File: src/rtl/ula_dr_pkg.sv
// rtl/ula_dr_pkg.sv - rail codes, widths and shared types for the NCL ULA result capture
package ula_dr_pkg;

    localparam logic [1:0] DR_ONE  = 2'b10;
    localparam logic [1:0] DR_ZERO = 2'b01;
    localparam logic [1:0] DR_NULL = 2'b00;

    localparam int ULA_DR_WIDTH = 16;
    localparam int ULA_BITS     = 5;
    localparam int ULA_PAIRS    = ULA_DR_WIDTH / 2;

    typedef enum logic [1:0] {
        WAIT_NULL,
        WAIT_DATA,
        PUSH
    } capture_state_e;

    typedef struct packed {
        logic [ULA_BITS-1:0] data;
        logic                ovf;
        logic                neg;
        logic                zero;
    } ula_result_t;

    function automatic logic dr_is_data(input logic [1:0] pair);
        return (pair == DR_ONE) || (pair == DR_ZERO);
    endfunction

endpackage

File: src/rtl/ula_result_capture_if.sv
// rtl/ula_result_capture_if.sv - dual-rail ULA outputs, NCL acknowledge and decoded result stream
interface ula_result_capture_if;
    import ula_dr_pkg::*;

    logic [2*ULA_BITS-1:0] Out;
    logic [1:0]            Overflow;
    logic [1:0]            Neg;
    logic [1:0]            Zero;
    logic                  Ko;
    logic                  ResValid;
    logic                  ResReady;
    logic [ULA_BITS-1:0]   ResData;
    logic                  ResOverflow;
    logic                  ResNeg;
    logic                  ResZero;
    logic                  CodeError;
    logic                  Timeout;
    logic                  ErrClr;

    // slave is the capture block; master is the ULA plus the result consumer
    modport slave (
        input  Out, Overflow, Neg, Zero, ResReady, ErrClr,
        output Ko, ResValid, ResData, ResOverflow, ResNeg, ResZero, CodeError, Timeout
    );

    modport master (
        output Out, Overflow, Neg, Zero, ResReady, ErrClr,
        input  Ko, ResValid, ResData, ResOverflow, ResNeg, ResZero, CodeError, Timeout
    );

endinterface

File: src/rtl/ula_result_fifo.sv
// rtl/ula_result_fifo.sv - synchronous valid/ready FIFO, power-of-two depth
module ula_result_fifo #(
    parameter int WIDTH = 8,
    parameter int DEPTH = 2
) (
    input  logic             i_clk,
    input  logic             i_rst,
    input  logic             i_s_tvalid,
    output logic             o_s_tready,
    input  logic [WIDTH-1:0] i_s_tdata,
    output logic             o_m_tvalid,
    input  logic             i_m_tready,
    output logic [WIDTH-1:0] o_m_tdata
);

    localparam int PTR_W = (DEPTH > 1) ? $clog2(DEPTH) : 1;
    localparam int CNT_W = PTR_W + 1;
    localparam logic [CNT_W-1:0] CNT_FULL = CNT_W'(DEPTH);

    logic [WIDTH-1:0] r_mem [DEPTH];
    logic [PTR_W-1:0] r_wr_ptr;
    logic [PTR_W-1:0] r_rd_ptr;
    logic [CNT_W-1:0] r_count;

    logic w_full;
    logic w_wr;
    logic w_rd;

    assign w_full     = (r_count == CNT_FULL);
    assign o_m_tvalid = (r_count != '0);
    assign w_rd       = o_m_tvalid && i_m_tready;
    // A read in the same cycle frees the slot, so a full FIFO still accepts a write
    assign o_s_tready = !w_full || w_rd;
    assign w_wr       = i_s_tvalid && o_s_tready;
    assign o_m_tdata  = r_mem[r_rd_ptr];

    always_ff @(posedge i_clk or posedge i_rst) begin
        if (i_rst) begin
            for (int i = 0; i < DEPTH; i++) begin
                r_mem[i] <= '0;
            end
            r_wr_ptr <= '0;
            r_rd_ptr <= '0;
            r_count  <= '0;
        end else begin
            if (w_wr) begin
                r_mem[r_wr_ptr] <= i_s_tdata;
                r_wr_ptr        <= r_wr_ptr + 1'b1;
            end
            if (w_rd) begin
                r_rd_ptr <= r_rd_ptr + 1'b1;
            end
            case ({w_wr, w_rd})
                2'b10:   r_count <= r_count + 1'b1;
                2'b01:   r_count <= r_count - 1'b1;
                default: r_count <= r_count;
            endcase
        end
    end

endmodule

File: src/rtl/ula_result_capture.sv
// rtl/ula_result_capture.sv - samples dual-rail ULA outputs, runs the NCL handshake and queues decoded results
module ula_result_capture
    import ula_dr_pkg::*;
#(
    parameter int SYNC_STAGES    = 2,
    parameter int STABLE_CYCLES  = 2,
    parameter int FIFO_DEPTH     = 2,
    parameter int TIMEOUT_CYCLES = 1024
) (
    input  logic                Clk,
    input  logic                Rst,
    ula_result_capture_if.slave bus
);

    localparam int STAB_W = $clog2(STABLE_CYCLES + 1);
    localparam logic [STAB_W-1:0] STAB_MAX = STAB_W'(STABLE_CYCLES);
    localparam logic [STAB_W-1:0] STAB_THR = STAB_W'(STABLE_CYCLES - 1);

    localparam int WARM_CYCLES = SYNC_STAGES + 1;
    localparam int WARM_W      = $clog2(WARM_CYCLES + 1);
    localparam logic [WARM_W-1:0] WARM_DONE = WARM_W'(WARM_CYCLES);

    localparam int TO_W = $clog2(TIMEOUT_CYCLES + 1);
    localparam logic [TO_W-1:0] TO_MAX  = TO_W'(TIMEOUT_CYCLES);
    localparam logic [TO_W-1:0] TO_LAST = TO_W'(TIMEOUT_CYCLES - 1);

    logic [ULA_DR_WIDTH-1:0] r_sync [SYNC_STAGES];
    logic [ULA_DR_WIDTH-1:0] r_prev;
    logic [STAB_W-1:0]       r_stab;
    logic [WARM_W-1:0]       r_warm;
    logic [TO_W-1:0]         r_to;
    capture_state_e          r_state;
    ula_result_t             r_result;
    logic                    r_code_err;
    logic                    r_timeout;

    logic [ULA_DR_WIDTH-1:0] w_rails;
    logic [ULA_DR_WIDTH-1:0] w_sync;
    logic [STAB_W-1:0]       w_stab_next;
    logic                    w_warm;
    logic                    w_stable;
    logic                    w_all_data;
    logic                    w_all_null;
    logic                    w_illegal;
    ula_result_t             w_decoded;
    ula_result_t             w_head;
    capture_state_e          w_state_next;
    logic                    w_ko;
    logic                    w_ko_next;
    logic                    w_push;
    logic                    w_capture;
    logic                    w_code_err_set;
    logic                    w_to_run;
    logic                    w_to_set;
    logic                    w_fifo_ready;
    logic                    w_fifo_valid;

    assign w_rails = {bus.Zero, bus.Neg, bus.Overflow, bus.Out};
    assign w_sync  = r_sync[SYNC_STAGES-1];
    assign w_warm  = (r_warm == WARM_DONE);

    // Synchronizer chain plus stability tracking. Until the chain has refilled
    // with real samples after reset, nothing is considered stable.
    always_ff @(posedge Clk or posedge Rst) begin
        if (Rst) begin
            for (int i = 0; i < SYNC_STAGES; i++) begin
                r_sync[i] <= '0;
            end
            r_prev <= '0;
            r_stab <= '0;
            r_warm <= '0;
        end else begin
            r_sync[0] <= w_rails;
            for (int i = 1; i < SYNC_STAGES; i++) begin
                r_sync[i] <= r_sync[i-1];
            end
            r_prev <= w_sync;
            if (!w_warm) begin
                r_warm <= r_warm + 1'b1;
            end
            r_stab <= (w_ko_next != w_ko) ? '0 : w_stab_next;
        end
    end

    always_comb begin
        w_stab_next = '0;
        if (w_warm && (w_sync == r_prev)) begin
            w_stab_next = (r_stab == STAB_MAX) ? r_stab : r_stab + 1'b1;
        end
    end

    assign w_stable = w_warm && (w_stab_next >= STAB_THR);

    always_comb begin
        w_all_data = 1'b1;
        w_all_null = 1'b1;
        w_illegal  = 1'b0;
        for (int p = 0; p < ULA_PAIRS; p++) begin
            w_all_data = w_all_data & dr_is_data(w_sync[2*p +: 2]);
            w_all_null = w_all_null & (w_sync[2*p +: 2] == DR_NULL);
            w_illegal  = w_illegal  | (&w_sync[2*p +: 2]);
        end
    end

    // The TRUE rail of a complete pair is the single-rail value
    always_comb begin
        w_decoded = '0;
        for (int i = 0; i < ULA_BITS; i++) begin
            w_decoded.data[i] = w_sync[2*i+1];
        end
        w_decoded.ovf  = w_sync[2*ULA_BITS+1];
        w_decoded.neg  = w_sync[2*ULA_BITS+3];
        w_decoded.zero = w_sync[2*ULA_BITS+5];
    end

    always_ff @(posedge Clk or posedge Rst) begin
        if (Rst) begin
            r_state <= WAIT_NULL;
        end else begin
            r_state <= w_state_next;
        end
    end

    always_comb begin
        w_state_next   = r_state;
        w_push         = 1'b0;
        w_capture      = 1'b0;
        w_code_err_set = 1'b0;
        w_ko           = (r_state != WAIT_NULL);
        case (r_state)
            WAIT_NULL: begin
                if (w_stable && w_all_null) begin
                    w_state_next = WAIT_DATA;
                end
            end
            WAIT_DATA: begin
                if (w_stable && w_all_data) begin
                    w_capture    = 1'b1;
                    w_state_next = PUSH;
                end else if (w_stable && w_illegal) begin
                    w_code_err_set = 1'b1;
                    w_state_next   = WAIT_NULL;
                end
            end
            PUSH: begin
                if (w_fifo_ready) begin
                    w_push       = 1'b1;
                    w_state_next = WAIT_NULL;
                end
            end
            default: begin
                w_state_next = WAIT_NULL;
            end
        endcase
    end

    assign w_ko_next = (w_state_next != WAIT_NULL);

    assign w_to_run = (r_state != PUSH) && (w_state_next == r_state);
    assign w_to_set = w_to_run && (r_to == TO_LAST);

    always_ff @(posedge Clk or posedge Rst) begin
        if (Rst) begin
            r_to       <= '0;
            r_result   <= '0;
            r_code_err <= 1'b0;
            r_timeout  <= 1'b0;
        end else begin
            if (!w_to_run) begin
                r_to <= '0;
            end else if (r_to != TO_MAX) begin
                r_to <= r_to + 1'b1;
            end
            if (w_capture) begin
                r_result <= w_decoded;
            end
            // A set in the same cycle as ErrClr wins
            if (w_code_err_set) begin
                r_code_err <= 1'b1;
            end else if (bus.ErrClr) begin
                r_code_err <= 1'b0;
            end
            if (w_to_set) begin
                r_timeout <= 1'b1;
            end else if (bus.ErrClr) begin
                r_timeout <= 1'b0;
            end
        end
    end

    ula_result_fifo #(
        .WIDTH ($bits(ula_result_t)),
        .DEPTH (FIFO_DEPTH)
    ) u_fifo (
        .i_clk      (Clk),
        .i_rst      (Rst),
        .i_s_tvalid (w_push),
        .o_s_tready (w_fifo_ready),
        .i_s_tdata  (r_result),
        .o_m_tvalid (w_fifo_valid),
        .i_m_tready (bus.ResReady),
        .o_m_tdata  (w_head)
    );

    assign bus.Ko          = w_ko;
    assign bus.ResValid    = w_fifo_valid;
    assign bus.ResData     = w_head.data;
    assign bus.ResOverflow = w_head.ovf;
    assign bus.ResNeg      = w_head.neg;
    assign bus.ResZero     = w_head.zero;
    assign bus.CodeError   = r_code_err;
    assign bus.Timeout     = r_timeout;

endmodule

File: src/flat_wrapper.sv
// flat-port wrapper written by rule: the top's interface ports become plain ports
module ula_result_capture_flat import ula_dr_pkg::*;
#(
    parameter int SYNC_STAGES    = 2,
    parameter int STABLE_CYCLES  = 2,
    parameter int FIFO_DEPTH     = 2,
    parameter int TIMEOUT_CYCLES = 1024
)
  (Clk, Rst, bus_Out, bus_Overflow, bus_Neg, bus_Zero, bus_ResReady, bus_ErrClr, bus_Ko, bus_ResValid, bus_ResData, bus_ResOverflow, bus_ResNeg, bus_ResZero, bus_CodeError, bus_Timeout);
  ula_result_capture_if bus_i ();
  input  logic Clk;
  input  logic Rst;
  input wire logic [$bits(bus_i.Out)-1:0] bus_Out;
  input wire logic [$bits(bus_i.Overflow)-1:0] bus_Overflow;
  input wire logic [$bits(bus_i.Neg)-1:0] bus_Neg;
  input wire logic [$bits(bus_i.Zero)-1:0] bus_Zero;
  input wire logic [$bits(bus_i.ResReady)-1:0] bus_ResReady;
  input wire logic [$bits(bus_i.ErrClr)-1:0] bus_ErrClr;
  output wire logic [$bits(bus_i.Ko)-1:0] bus_Ko;
  output wire logic [$bits(bus_i.ResValid)-1:0] bus_ResValid;
  output wire logic [$bits(bus_i.ResData)-1:0] bus_ResData;
  output wire logic [$bits(bus_i.ResOverflow)-1:0] bus_ResOverflow;
  output wire logic [$bits(bus_i.ResNeg)-1:0] bus_ResNeg;
  output wire logic [$bits(bus_i.ResZero)-1:0] bus_ResZero;
  output wire logic [$bits(bus_i.CodeError)-1:0] bus_CodeError;
  output wire logic [$bits(bus_i.Timeout)-1:0] bus_Timeout;
  assign bus_i.Out = bus_Out;
  assign bus_i.Overflow = bus_Overflow;
  assign bus_i.Neg = bus_Neg;
  assign bus_i.Zero = bus_Zero;
  assign bus_i.ResReady = bus_ResReady;
  assign bus_i.ErrClr = bus_ErrClr;
  assign bus_Ko = bus_i.Ko;
  assign bus_ResValid = bus_i.ResValid;
  assign bus_ResData = bus_i.ResData;
  assign bus_ResOverflow = bus_i.ResOverflow;
  assign bus_ResNeg = bus_i.ResNeg;
  assign bus_ResZero = bus_i.ResZero;
  assign bus_CodeError = bus_i.CodeError;
  assign bus_Timeout = bus_i.Timeout;
  ula_result_capture #(.SYNC_STAGES(SYNC_STAGES), .STABLE_CYCLES(STABLE_CYCLES), .FIFO_DEPTH(FIFO_DEPTH), .TIMEOUT_CYCLES(TIMEOUT_CYCLES)) u_core (.Clk(Clk), .Rst(Rst), .bus(bus_i));
endmodule
File: config.mk
export PLATFORM = asap7
export DESIGN_NAME = ula_result_capture_flat
export DESIGN_NICKNAME = d
export VERILOG_FILES = /design/src/rtl/ula_dr_pkg.sv /design/src/rtl/ula_result_capture_if.sv /design/src/rtl/ula_result_fifo.sv /design/src/rtl/ula_result_capture.sv /design/src/flat_wrapper.sv
export SDC_FILE = /design/constraint.sdc
export NUM_CORES = 1
export LEC_CHECK = 0
export ABC_AREA = 1
export BUFFER_PORTS_ARGS = -buffer_cell BUFx2_ASAP7_75t_R
export CAP_MARGIN = 10
export CORE_ASPECT_RATIO = 0.5
export CORE_MARGIN = 1
export CORE_UTILIZATION = 55
export CORNER = BC
export CTS_BUF_LIST = BUFx8_ASAP7_75t_R BUFx16f_ASAP7_75t_R
export CTS_CLUSTER_SIZE = 40
export DETAILED_ROUTE_END_ITERATION = 10
export PLACE_DENSITY = 0.75
export RECOVER_POWER = 25
export SYNTH_ARGS = -nofsm -noshare
export SYNTH_HDL_FRONTEND = slang
export SYNTH_SLANG_ARGS = --single-unit
File: constraint.sdc
# times in ps, capacitances in fF
create_clock -name Clk -period 408 [get_ports Clk]
set_input_delay 0 -clock Clk [delete_from_list [all_inputs] [get_ports Clk]]
set_output_delay 0 -clock Clk [all_outputs]
set_load 3 [all_outputs]
; ---- Word level (Yosys, flattened, before mapping)
; Index checks and enable logic that the tools add are counted.
[op_classes]
n_eq_ne = 30
bitwise = 23
magnitude_cmp = 4
n_addsub = 7
mux = 27
n_reduce_logical = 43
[ops]
columns = op, n
row1 = 2-to-1 mux 8 bit, 4
row2 = == test 2 bit (second input constant), 13
row3 = 2-to-1 mux 11 bit, 2
row4 = == test 2 x 1 -> 1 bit (second input constant), 10
row5 = logical NOT 2 bit, 9
row6 = bitwise mux 16 bit, 1
row7 = == test 16 bit, 1
row8 = AND reduction 2 bit, 8
row9 = AND 1 bit, 14
row10 = 2-to-1 mux 2 bit, 7
row11 = nonzero test 2 bit, 6
row12 = adder 11 x 1 -> 11 bit (second input constant), 1
row13 = == test 11 x 10 -> 1 bit (second input constant), 1
row14 = inequality test 11 bit (second input constant), 1
row15 = logical AND 1 bit, 10
row16 = 2-to-1 mux 1 bit, 10
row17 = logical OR 1 bit, 9
row18 = demux 8 bit (select 1 bit), 1
row19 = OR 1 bit, 7
row20 = adder 2 x 1 -> 2 bit (second input constant), 3
row21 = one-hot mux 2 bit (3 select lines), 1
row22 = >= comparator 2 bit (second input constant), 2
row23 = inequality test 2 bit (second input constant), 2
row24 = inverter 1 -> 2 bit, 2
row25 = 8 further kinds, 9
[totals]
elab_cells = 152
out_inout_bits = 12
reg_bits = 95
in_bits = 20

; ---- Logic depth before layout (Yosys ltp)
; Gate-level depths: netlist of the first run.
[depth]
depth_word = 16
ltp_mapped = 13
mapped_depth_nobuf = 12

; ---- Hierarchy
; From an unflattened synthesis of the first run, not the netlist that was laid out.
[unflattened]
cells_unflattened = 431
hier_area_um2 = 69.124
[by_module_without_submodules]
columns = mod, seq_area_each_um2, area_per_inst_um2, n_inst, cells_per_inst
row1 = ula_result_capture, 28.431, 49.762, 1, 299
row2 = ula_result_fifo, 7.582, 19.362, 1, 132

; ---- Worst setup path after synthesis of the first run
; No wires, ideal clock.
[synth_path]
path_kind = register to register
start = register u_core.r_sync, in the netlist u_core.w_sync[6]
end = register u_core.r_to[10]
setup_ps = 15.1
slack_ps = 183.3
arrival_ps = 209.7
synth_period_minus_slack_ps = 224.7
path_stages_with_launch = 14
n_path_buf = 1
required_time_ps = 392.9
path_cell_list = DFFASRHQNx1 > INVx4 > NAND2x2 > NAND2x2 > NOR2x2 > NAND2x2 > NOR2x2 > NAND3x2 > NOR3x2 > AND2x4 > NOR2x2 > NAND2x2 > BUFx12f > AOI21x1
[synth_via]
elab_chain_cells = 13
elab_cells_between_ends = 36
cone_classes = 1 x order compare / 5 x eq/ne / 6 x mux / 15 x bitwise / 9 x reduce/logical
[synth_rtl]
columns = element, line_no
row1 = from (decl), ula_result_capture.sv:27  ; logic [ULA_DR_WIDTH-1:0] r_sync [SYNC_STAGES];
row2 = "from (signal, indexed assignment)", ula_result_capture.sv:75  ; r_sync[i] <= r_sync[i-1];
row3 = "parallel branches: the longest is 9 deep, another holds >= comparator 2 x 1 -> 1 bit", -
row4 = one-hot mux 2 bit (3 select lines) *, ula_result_capture.sv:130  ; case (r_state)
row5 = == test 2 bit *, ula_result_capture.sv:159  ; assign w_to_run = (r_state != PUSH) && (w_state_next == r_state);
row6 = logical AND 1 bit *, ula_result_capture.sv:159
row7 = inequality test 2 bit (no source line) / 2-to-1 mux 11 bit (equally long branches), -
row8 = to (signal assigned), ula_result_capture.sv:172  ; r_to <= r_to + 1'b1;
row9 = to (decl), ula_result_capture.sv:31  ; logic [TO_W-1:0] r_to;
; Mark *: on every way between the ends.
; A chain may end at the register's enable or synchronous reset.

; ---- Worst setup path after layout of the first run
[layout_path]
start = register u_core.r_sync, in the netlist u_core.w_sync[13]
end = register u_core.r_to[10]
[layout_via]
elab_chain_cells = 12
elab_cells_between_ends = 27
cone_classes = 1 x order compare / 5 x eq/ne / 6 x mux / 6 x bitwise / 9 x reduce/logical
[layout_rtl]
columns = element, line_no
row1 = == test 16 bit, ula_result_capture.sv:87  ; if (w_warm && (w_sync == r_prev)) begin
row2 = logical AND 1 bit, ula_result_capture.sv:87
row3 = 2-to-1 mux 2 bit, ula_result_capture.sv:87
row4 = >= comparator 2 x 1 -> 1 bit, ula_result_capture.sv:92  ; assign w_stable = w_warm && (w_stab_next >= STAB_THR);
row5 = logical AND 1 bit, ula_result_capture.sv:92
row6 = logical AND 1 bit, ula_result_capture.sv:140  ; end else if (w_stable && w_illegal) begin
row7 = 2-to-1 mux 2 bit, ula_result_capture.sv:140
row8 = 2-to-1 mux 2 bit, ula_result_capture.sv:137  ; if (w_stable && w_all_data) begin
row9 = one-hot mux 2 bit (3 select lines) *, ula_result_capture.sv:130
row10 = == test 2 bit *, ula_result_capture.sv:159
row11 = logical AND 1 bit *, ula_result_capture.sv:159
row12 = inequality test 2 bit (no source line) / 2-to-1 mux 11 bit (equally long branches), -
; Every way passes the cells marked *; elsewhere a longest branch is shown, timed or not.

==> metrics, run 1 <==
run status finished with violations; violations in the final reports capacitance limit, slew limit; level count of the clock H-tree 3; arrival time at the worst endpoint 279 ps; Req. time, crit path 434 ps; fraction of synthesized cell area taken by the top area cell type between 50 and 60%; die span in y 9.61 um; number of distinct library cell variants in the gate-level netlist after synthesis 34; die area around 170 sq um; setup fix buffers added after clock tree synthesis 0; TritonCTS clock tree built; class of the most critical setup path reg -> reg; Starting Density 57.6%; min cycle time layout 253 ps; highest achievable clock rate 3950 MHz; count of antenna-violating nets left after detailed routing 0; worst setup slack before clock tree synthesis 158 ps; final net count 600; IR drop worst, VDD 2.80 mV; setup repair after global routing missed its margin false; Final Cycle Share 62.0%; quantity of I/O buffers inserted on ports 31; iteration count of the initial detailed-routing pass 4; share of synthesized area occupied by flip-flops and latches 56.5%; final hold violation count 0; post-route M2 wirelength 383 um; placement row count 27; Synth area leader DFFASRHQNx1_ASAP7_75t_R; Fin Setup TNS 0 ps; Final Routed Wirelength 959 um; wire length of the first global-routing pass roughly 1600 um; vias after detailed routing 3,752; grt ovf 0; final weighted congestion in routability-driven placement 0.535; combined area of all synthesized cells 63.7 sq um; horizontal die dimension ~17 um; sequential group share of total power 46.9%; Worst setup EP type flop; Worst-path clk slew 15 ps; kind of path behind the tightest hold check in -> reg; synthesized instance count 380; routed length on M4 87 um; fraction of registers with async set or reset after synthesis 100%; worst-case clock skew between 3 and 4 ps; HPWL after detailed placement ~670 um; Worst Tran Pin Value 448 ps; CTS Root Cell BUFx8_ASAP7_75t_R; via count of the first global-routing pass 3,466; Clock Path Buffers 2; CP Max Fanout 17; Internal Dissipation just over 0.0004 W; WL M3 467 um; vias per std cell 5.87; biggest cell delay along the critical path 53 ps; Slew Viols, Final 71; leading cell types by total area after synthesis DFFASRHQNx1_ASAP7_75t_R 57%, NOR2x1_ASAP7_75t_R 5.4%, AO21x1_ASAP7_75t_R 5.1%; Post-Layout Cell Count 639; drt initial violations 79; Net Sw Frac 29.0%; drc violations 0; cells along the critical path XOR2x2, NOR2x1, NAND2x2, NOR2x2, NAND3x2, NOR3x2, AND2x4, NOR2x2, NAND2x2, AOI21x1; later-pin clock latency in the skew report 42 ps; Yosys reg bits 95; placed inst area ~71 sq um; combinational group share of total power approximately 12%; Final setup viols 0; PnR worst setup slack 155 ps; boundary pin count 32; power density relative to cell area about 7300 nW/um^2; ratio of cells with drive above 1 in the final layout 33.2%; crit path launch type flop; synthesized area per cell 0.168 sq um; total CTS buffers 9; library cell with the highest instance count after synthesis DFFASRHQNx1_ASAP7_75t_R; total routing usage reported by global routing about 7.7%; WL per Instance 1.50 um; maximum number of pins on one net before global-route repair 71; Area growth syn-to-layout 22.9%; placed cell count 554; Synth warnings 1; antenna cell count 0; clock sink count 95; Core Footprint roughly 110 sq um; Psw 0.000166 W; top post-synthesis cells by count 95 x DFFASRHQNx1_ASAP7_75t_R, 55 x INVx1_ASAP7_75t_R, 39 x NOR2x1_ASAP7_75t_R; static power due to leakage 38.1 nW; post-route standard cell area excluding fillers 78.3 sq um; highest-delay cell along the critical path DFFASRHQNx1_ASAP7_75t_R; most frequently used flop master after synthesis DFFASRHQNx1_ASAP7_75t_R; Worst slew margin -40.0%; part of the total power dissipated in the clock network about two fifths; Max Cap Violations 1
==> path summary, 6_finish.rpt <==
| kind | slack [ps] | depth (start not counted) | end | start |
|---|---|---|---|---|
| setup / recovery | 155 | 10 | u_core.r_to[10] | u_core.w_sync[13] |
| hold / removal | 3 | 5 | u_core.bus.CodeError | bus_ErrClr |
| setup reg to reg | 155 | 10 | u_core.r_to[10] | u_core.w_sync[13] |
| hold reg to reg | 29 | 1 | u_core.w_sync[7] | u_core.r_sync[23] |
| max in group asynchronous | 228 | 3 | u_core.w_sync[3] | Rst |
| min in group asynchronous | 63 | 2 | u_core.w_sync[8] | Rst |
==> worst max-delay path: cells and delay by family, from the launching register on <==
kind	cells	cell delay (ps)
compound gates	1	18
simple gates	8	128
flops	1	53
xor+xnor	1	31
==> routing by layer <==
metal	track usage, %	share of wire [%]	up-vias
M5	1.91	2.2	0
M7	0	0	-
M3	15.2	49	173
M6	0	0	0
M4	3.03	9.1	24
M1	-	-	1463
M2	17.9	40	2092
==> layout by cell type (no fill, tap or decap), types with 5 or more instances in the layout <==
master / instances
TIEHIx1_ASAP7_75t_R: 95
XOR2x2_ASAP7_75t_R: 15
BUFx2_ASAP7_75t_R: 100
INVx2_ASAP7_75t_R: 14
NAND2x2_ASAP7_75t_R: 12
XNOR2x2_ASAP7_75t_R: 6
NOR2x2_ASAP7_75t_R: 13
INVx1_ASAP7_75t_R: 56
NAND2x1_ASAP7_75t_R: 30
DFFASRHQNx1_ASAP7_75t_R: 95
OR4x1_ASAP7_75t_R: 8
OAI21x1_ASAP7_75t_R: 14
BUFx8_ASAP7_75t_R: 10
NOR2x1_ASAP7_75t_R: 39
AO21x1_ASAP7_75t_R: 37
AND2x2_ASAP7_75t_R: 5
==> sequential cells by signal (all words and copies together) (netlist names), 2 cells and up <==
| register | flops |
|---|---|
| u_core.r_prev | 16 |
| u_core.u_fifo.r_count | 2 |
| u_core.r_stab | 2 |
| u_core.r_to | 11 |
| u_core.r_warm | 2 |
| u_core.w_sync | 16 |
| u_core.r_result | 8 |
| u_core.r_sync | 16 |
| u_core.u_fifo.r_mem | 16 |
| u_core.r_state | 2 |
==> area by class of cell <==
cell class	count	area (sq um)
clock buffer	10	1.75
clock inverter	6	0.423
fill	572	32.3
inverter	70	3.38
multi-input combinational	208	23.6
sequential	95	36.0
tap	54	1.57
tie	95	4.16
timing repair buffer	101	7.38
==> power groups by stage <==
stage	Clock, W	Combinational, W	Sequential (W)
final	0.000238	0.0000653	0.000268
after global routing	0.000251	0.0000688	0.000268
after CTS	0.000241	0.0000645	0.000267
after detailed placement	0	0.0000504	0.000273
after global placement	0	0.0000502	0.000273
after floorplan	0	0.0000423	0.000273
==> kinds of logic (layout without fill, tap and decap cells) <==
group,after synthesis,count (layout),share of synthesized area (%)
and+or+nand+nor,124,124,21.6
other,1,95,0.0687
DFF,95,95,56.5
buffers and inverters,76,187,6.30
xor gates and xnor gates,23,23,5.84
AOI/OAI and AO/OA,61,61,9.62
==> through the flow <==
step | hold slack (ps) | utilization [%] | total power (W)
floorplan | -9.97 | - | 0.000316
global placement | 1.03 | 64.3 | 0.000323
detailed placement | 1.12 | 64.3 | 0.000323
CTS | 0.133 | 70.8 | 0.000573
global route | 2.70 | 70.8 | 0.000588
finish | 2.80 | 70.8 | 0.000571
==> timing repair <==
action | CTS | global route
resized for setup | 0 | 0
hold endpoints to repair | 19 | 0
hold buffers | 69 | 0
Power figures use the tool's default switching activity.
==> inputs of run 2 (changes only) <==
- ABC_AREA: 1 -> 0
- PLACE_DENSITY: 0.75 -> 0.76
- clock period: 408 -> 256 ps (I/O delays scaled with it)
==> metrics, run 2 <==
most common cell after layout, fill and taps aside BUFx2_ASAP7_75t_R; maximum number of pins on one net before global-route repair 40; Post-Layout Cell Count 613; final weighted congestion in routability-driven placement 0.535; WL per Instance 1.54 um; final core utilization 73.7%; wire length of the first global-routing pass 1590 um; crit path launch type flop; vias per std cell 6.06; Fin Setup TNS 0 ps; most frequently used flop master after synthesis DFFASRHQNx1_ASAP7_75t_R; Worst Tran Pin Value approximately 230 ps; WL M3 484 um; quantity of I/O buffers inserted on ports 31; highest-delay cell along the critical path DFFASRHQNx1_ASAP7_75t_R; Final setup viols 0; most frequent cells in the layout 101 x BUFx2_ASAP7_75t_R, 95 x DFFASRHQNx1_ASAP7_75t_R, 95 x TIEHIx1_ASAP7_75t_R; total CTS buffers 9; Starting Density 57.5%; setup slack, reg-to-reg 5 ps; iteration count of the initial detailed-routing pass 3; count of antenna-violating nets left after detailed routing 0; Synth area leader DFFASRHQNx1_ASAP7_75t_R; grt ovf 0; final hold violation count 0; clock sink count 95; CTS Root Cell BUFx8_ASAP7_75t_R; R2R Path End u_core.r_stab[0]; CP Max Fanout 6; top post-synthesis cells by count 95 x DFFASRHQNx1_ASAP7_75t_R, 60 x INVx1_ASAP7_75t_R, 30 x NAND2x1_ASAP7_75t_R; Worst slew margin 29.2%; adder-cell area share of the yosys netlist 0%; Final Cycle Share 98.0%; Total Power Consumption ~0.001 W; leading cell types by total area after synthesis DFFASRHQNx1_ASAP7_75t_R 61%, INVx1_ASAP7_75t_R 4.5%, NAND2x1_ASAP7_75t_R 4.5%; combined area of all synthesized cells 58.6 sq um; Synth warnings 1; min cycle time layout ~250 ps; Worst-path clk slew 16 ps; Max Cap Violations 0; HPWL after detailed placement 633 um; worst-case clock skew approximately 3.7 ps; static power due to leakage between 30 and 40 nW; highest achievable clock rate 3990 MHz; post-route M2 wirelength 358 um; simple logic cell fraction of the synthesized area 15.7%; combinational family with the most area after synthesis simple AND/OR/NAND/NOR gates; HP Start bus_ErrClr; drt initial violations a little over 60; die area 154 sq um; class of the most critical setup path reg -> reg; Hold Path Cell Cnt 5; Worst setup EP type flop; IR drop worst, VDD 4.88 mV; worst hold endpoint u_core.bus.CodeError; setup fix buffers added after clock tree synthesis 0; Req. time, crit path 284 ps; via count of the first global-routing pass approximately 3,500; run status finished clean; arrival time at the worst endpoint 279 ps; share of synthesized area occupied by flip-flops and latches 61.4%; final net count 576; vias after detailed routing ~3,700; Core Footprint 102 sq um; Buffers & Inverters on Critical Path 0; boundary pin count 32; library cell with the highest instance count after synthesis DFFASRHQNx1_ASAP7_75t_R; Final Routed Wirelength about 950 um; area fraction in compound gates after synthesis 12.9%; drc violations 0; TritonCTS clock tree built; die span in y 9.30 um; power density relative to cell area approximately 13,000 nW/um^2; fraction of registers with async set or reset after synthesis 100%; setup repair after global routing missed its margin false; R2R Path Start u_core.w_sync[12]; later-pin clock latency in the skew report 43 ps; placed cell count 527; total routing usage reported by global routing 7.96%; ratio of cells with drive above 1 in the final layout 36.7%; placement row count 26; synthesized area per cell 0.170 sq um; most repeated library cell on the critical path AND5x1_ASAP7_75t_R; level count of the clock H-tree 3; Yosys reg bits 95; cells along the critical path XNOR2x1, AND4x1, AND5x1, AND4x2, AND3x1, AO221x1, AND5x1; Area growth syn-to-layout 28.2%; routed length on M4 85 um; kind of path behind the tightest hold check in -> reg; biggest cell delay along the critical path 53 ps; horizontal die dimension 16.6 um; synthesized-area fraction occupied by xor and xnor cells under 10%; Clock Path Buffers 2; reg2reg path depth 7; number of distinct library cell variants in the gate-level netlist after synthesis 30; fraction of synthesized cell area taken by the top area cell type 61.4%; family with the most delay on the worst path simple AND/OR/NAND/NOR gates; post-route worst hold slack approximately 1.7 ps; antenna cell count 0; launching instance or port of the critical path u_core.w_sync[12]; synthesized instance count 345; Slew Viols, Final 0
## run 2: repair_timing
item / in CTS / in global routing
endpoints found under the hold margin: 57 / 0
hold buffers: 70 / 0
setup endpoints to repair: 0 / 1
resized for setup: 0 / 1
## run 2: stage by stage
stage / area [sq um] / setup WS [ps]
after floorplan: 62.8 / 2.03
after global placement: 67.1 / 12.5
after detailed placement: 67.1 / 8.62
after CTS: 75.2 / 5.51
after global routing: 75.2 / 1.50
final: 75.2 / 5.20
## run 2: kinds of logic after synthesis
logic type	after synthesis
xor+xnor	15
other cells	1
buf+inv	69
simple gates	101
compound gates	64
flops	95
## run 2: layout make-up
| type | count | area (sq um) |
|---|---|---|
| clock buffers | 9 | 1.57 |
| tie cells | 95 | 4.16 |
| clock inverters | 7 | 1.39 |
| flip-flops and latches | 95 | 36.0 |
| repair buffers | 115 | 8.65 |
| well taps | 52 | 1.52 |
| fillers | 482 | 26.8 |
| multi-input cells | 180 | 19.2 |
| inverters | 60 | 2.62 |
## run 2: where the power goes
part           switching (W)  leakage [nW]  total [W]  internal [W]
clock network       0.000222          1.97   0.000405      0.000183
registers          0.0000229          10.9   0.000440      0.000417
logic              0.0000700          22.7   0.000146     0.0000757
## run 2: worst min-delay path: cells and delay by family
family	cells	cell delay (ps)
compound gates	1	15
buf+inv	4	40
## run 2: how the worst max path moves through the flow
stage	endpoint	cells after the start
after global placement	u_core.bus.Timeout	7
after detailed placement	u_core.bus.Timeout	7
after CTS	u_core.bus.Timeout	7
final	u_core.r_stab[0]	7
after floorplan	u_core.r_stab[0]	8
after global routing	u_core.r_stab[0]	7
## run 2: per-layer routing
metal / global-route usage (%) / vias up / part of all wire [%]
M7: 0 / - / 0
M6: 0 / 0 / 0
M5: 2.01 / 0 / 1.9
M4: 3.05 / 22 / 9.0
M3: 16.0 / 180 / 51
M2: 18.0 / 2075 / 38
M1: - / 1436 / -
==> inputs of run 3 (changes only) <==
- CTS_BUF_LIST: BUFx8_ASAP7_75t_R BUFx16f_ASAP7_75t_R -> unset
- MAX_ROUTING_LAYER: unset -> M5
==> metrics, run 3 (same netlist as run 2, synthesis figures left out) <==
drt initial violations 83; min cycle time layout 248 ps; via count of the first global-routing pass between 3,000 and 4,000; R2R Path End u_core.bus.Timeout; Worst setup EP type flop; antenna cell count 0; clock sink count 95; HP Start bus_ErrClr; Clock Path Buffers 2; Worst Tran Pin Value 170 ps; R2R Path Start u_core.w_sync[12]; crit path launch type flop; power density relative to cell area 12,200 nW/um^2; Final Cycle Share 97.1%; drc violations 0; Worst-path clk slew 24 ps; boundary pin count 32; Final setup viols 0; total CTS buffers 9; ratio of cells with drive above 1 in the final layout 38.5%; run status finished clean; total routing usage reported by global routing 10.7%; setup fix buffers added after clock tree synthesis 0; vias after detailed routing 3,841; setup slack, reg-to-reg 8 ps; Req. time, crit path 303 ps; quantity of I/O buffers inserted on ports 31; Final Routed Wirelength 984 um; most common cell after layout, fill and taps aside BUFx2_ASAP7_75t_R; arrival time at the worst endpoint 295 ps; Starting Density 57.5%; final net count 594; final core utilization 73.9%; CTS Root Cell BUFx4_ASAP7_75t_R; static power due to leakage 35.5 nW; CP Max Fanout 12; placement row count 26; Fin Setup TNS 0 ps; Core Footprint 102 sq um; class of the most critical setup path reg -> reg; reg2reg path depth 7; TritonCTS clock tree built; Hold Path Cell Cnt 6; IR drop worst, VDD 4.81 mV; Slew Viols, Final 0; worst hold endpoint u_core.bus.Timeout; Max Cap Violations 0; kind of path behind the tightest hold check in -> reg; later-pin clock latency in the skew report 50 ps; Worst slew margin 46.9%; most frequent cells in the layout 121 x BUFx2_ASAP7_75t_R, 95 x DFFASRHQNx1_ASAP7_75t_R, 95 x TIEHIx1_ASAP7_75t_R; wire length of the first global-routing pass 1640 um; Total Power Consumption 0.000919 W; setup repair after global routing missed its margin false; Area growth syn-to-layout 28.6%; post-route worst hold slack about 3 ps; HPWL after detailed placement 631 um; highest achievable clock rate 4020 MHz; Fill cells 499; iteration count of the initial detailed-routing pass 4; final weighted congestion in routability-driven placement 0.587; die span in y just over 9 um; worst-case clock skew 4.62 ps; horizontal die dimension 16.6 um; level count of the clock H-tree 3; die area 154 sq um; WL per Instance 1.56 um; maximum number of pins on one net before global-route repair 40; final hold violation count 0; grt ovf 0; vias per std cell 6.09; count of antenna-violating nets left after detailed routing 0
-- run 3: cell count changes in the layout (fill, tap and decap cells not counted), moves of 2 or more --
cell	delta
BUFx2_ASAP7_75t_R	+20
BUFx8_ASAP7_75t_R	-9
BUFx4_ASAP7_75t_R	+9
CKINVDCx6p67_ASAP7_75t_R	-2
-- run 3: where the power goes --
group / internal [W] / switching (W) / leakage [nW] / total [W]
registers: 0.000415 / 0.0000229 / 10.9 / 0.000438
clock network: 0.000131 / 0.000199 / 1.33 / 0.000329
logic: 0.0000801 / 0.0000718 / 23.3 / 0.000152
total: 0.000625 / 0.000294 / 35.5 / 0.000919
-- run 3: layout make-up --
| type | count | area [sq um] | area share, % |
|---|---|---|---|
| Sequential cell | 95 | 36.0 | 47.8 |
| Timing Repair Buffer | 133 | 9.94 | 13.2 |
| Clock buffer | 11 | 1.22 | 1.62 |
| Tie cell | 95 | 4.16 | 5.51 |
| Clock inverter | 5 | 0.685 | 0.909 |
| Multi-Input combinational cell | 180 | 19.2 | 25.5 |
| Tap cell | 52 | 1.52 | 2.01 |
| Inverter | 60 | 2.62 | 3.48 |
-- run 3: per-layer routing --
metal | wire length (um) | global-route usage [%]
M2 | 376 | 18.2
M3 | 495 | 17.0
M4 | 86 | 2.65
M5 | 26 | 2.36
M6 | 0 | -
M7 | 0 | -
-- run 3: worst max-delay path, stage by stage, from the launching register on --
cell and delay [ps]:
DFFASRHQNx1_ASAP7_75t_R 53, XNOR2x1_ASAP7_75t_R 21, AND4x1_ASAP7_75t_R 23, AND5x1_ASAP7_75t_R 30
AND4x2_ASAP7_75t_R 35, NAND2x1_ASAP7_75t_R 14, AO21x1_ASAP7_75t_R 37, AO32x1_ASAP7_75t_R 30
-- run 3: timing repair --
item	4_1_cts	5_1_grt
setup endpoints to repair	0	0
hold buffers	89	0
resized for setup	0	0
hold endpoints to repair	58	0
-- run 3: worst max path at each step --
stage,to,start,cells past startpoint
finish,u_core.bus.Timeout,u_core.w_sync[12],7
global route,u_core.bus.Timeout,u_core.w_sync[12],7
CTS,u_core.bus.Timeout,u_core.w_sync[12],7
detailed placement,u_core.bus.Timeout,u_core.w_sync[12],7
global placement,u_core.bus.Timeout,u_core.w_sync[12],7
floorplan,u_core.r_stab[0],u_core.w_sync[3],8
-- run 3: metrics by stage --
step,std cells,setup slack (ps),area [sq um]
after floorplan,439,2.03,62.8
after global placement,526,12.6,67.0
after detailed placement,526,11.1,67.0
after CTS,631,7.68,75.4
after global routing,631,1.75,75.4
final,631,7.52,75.4
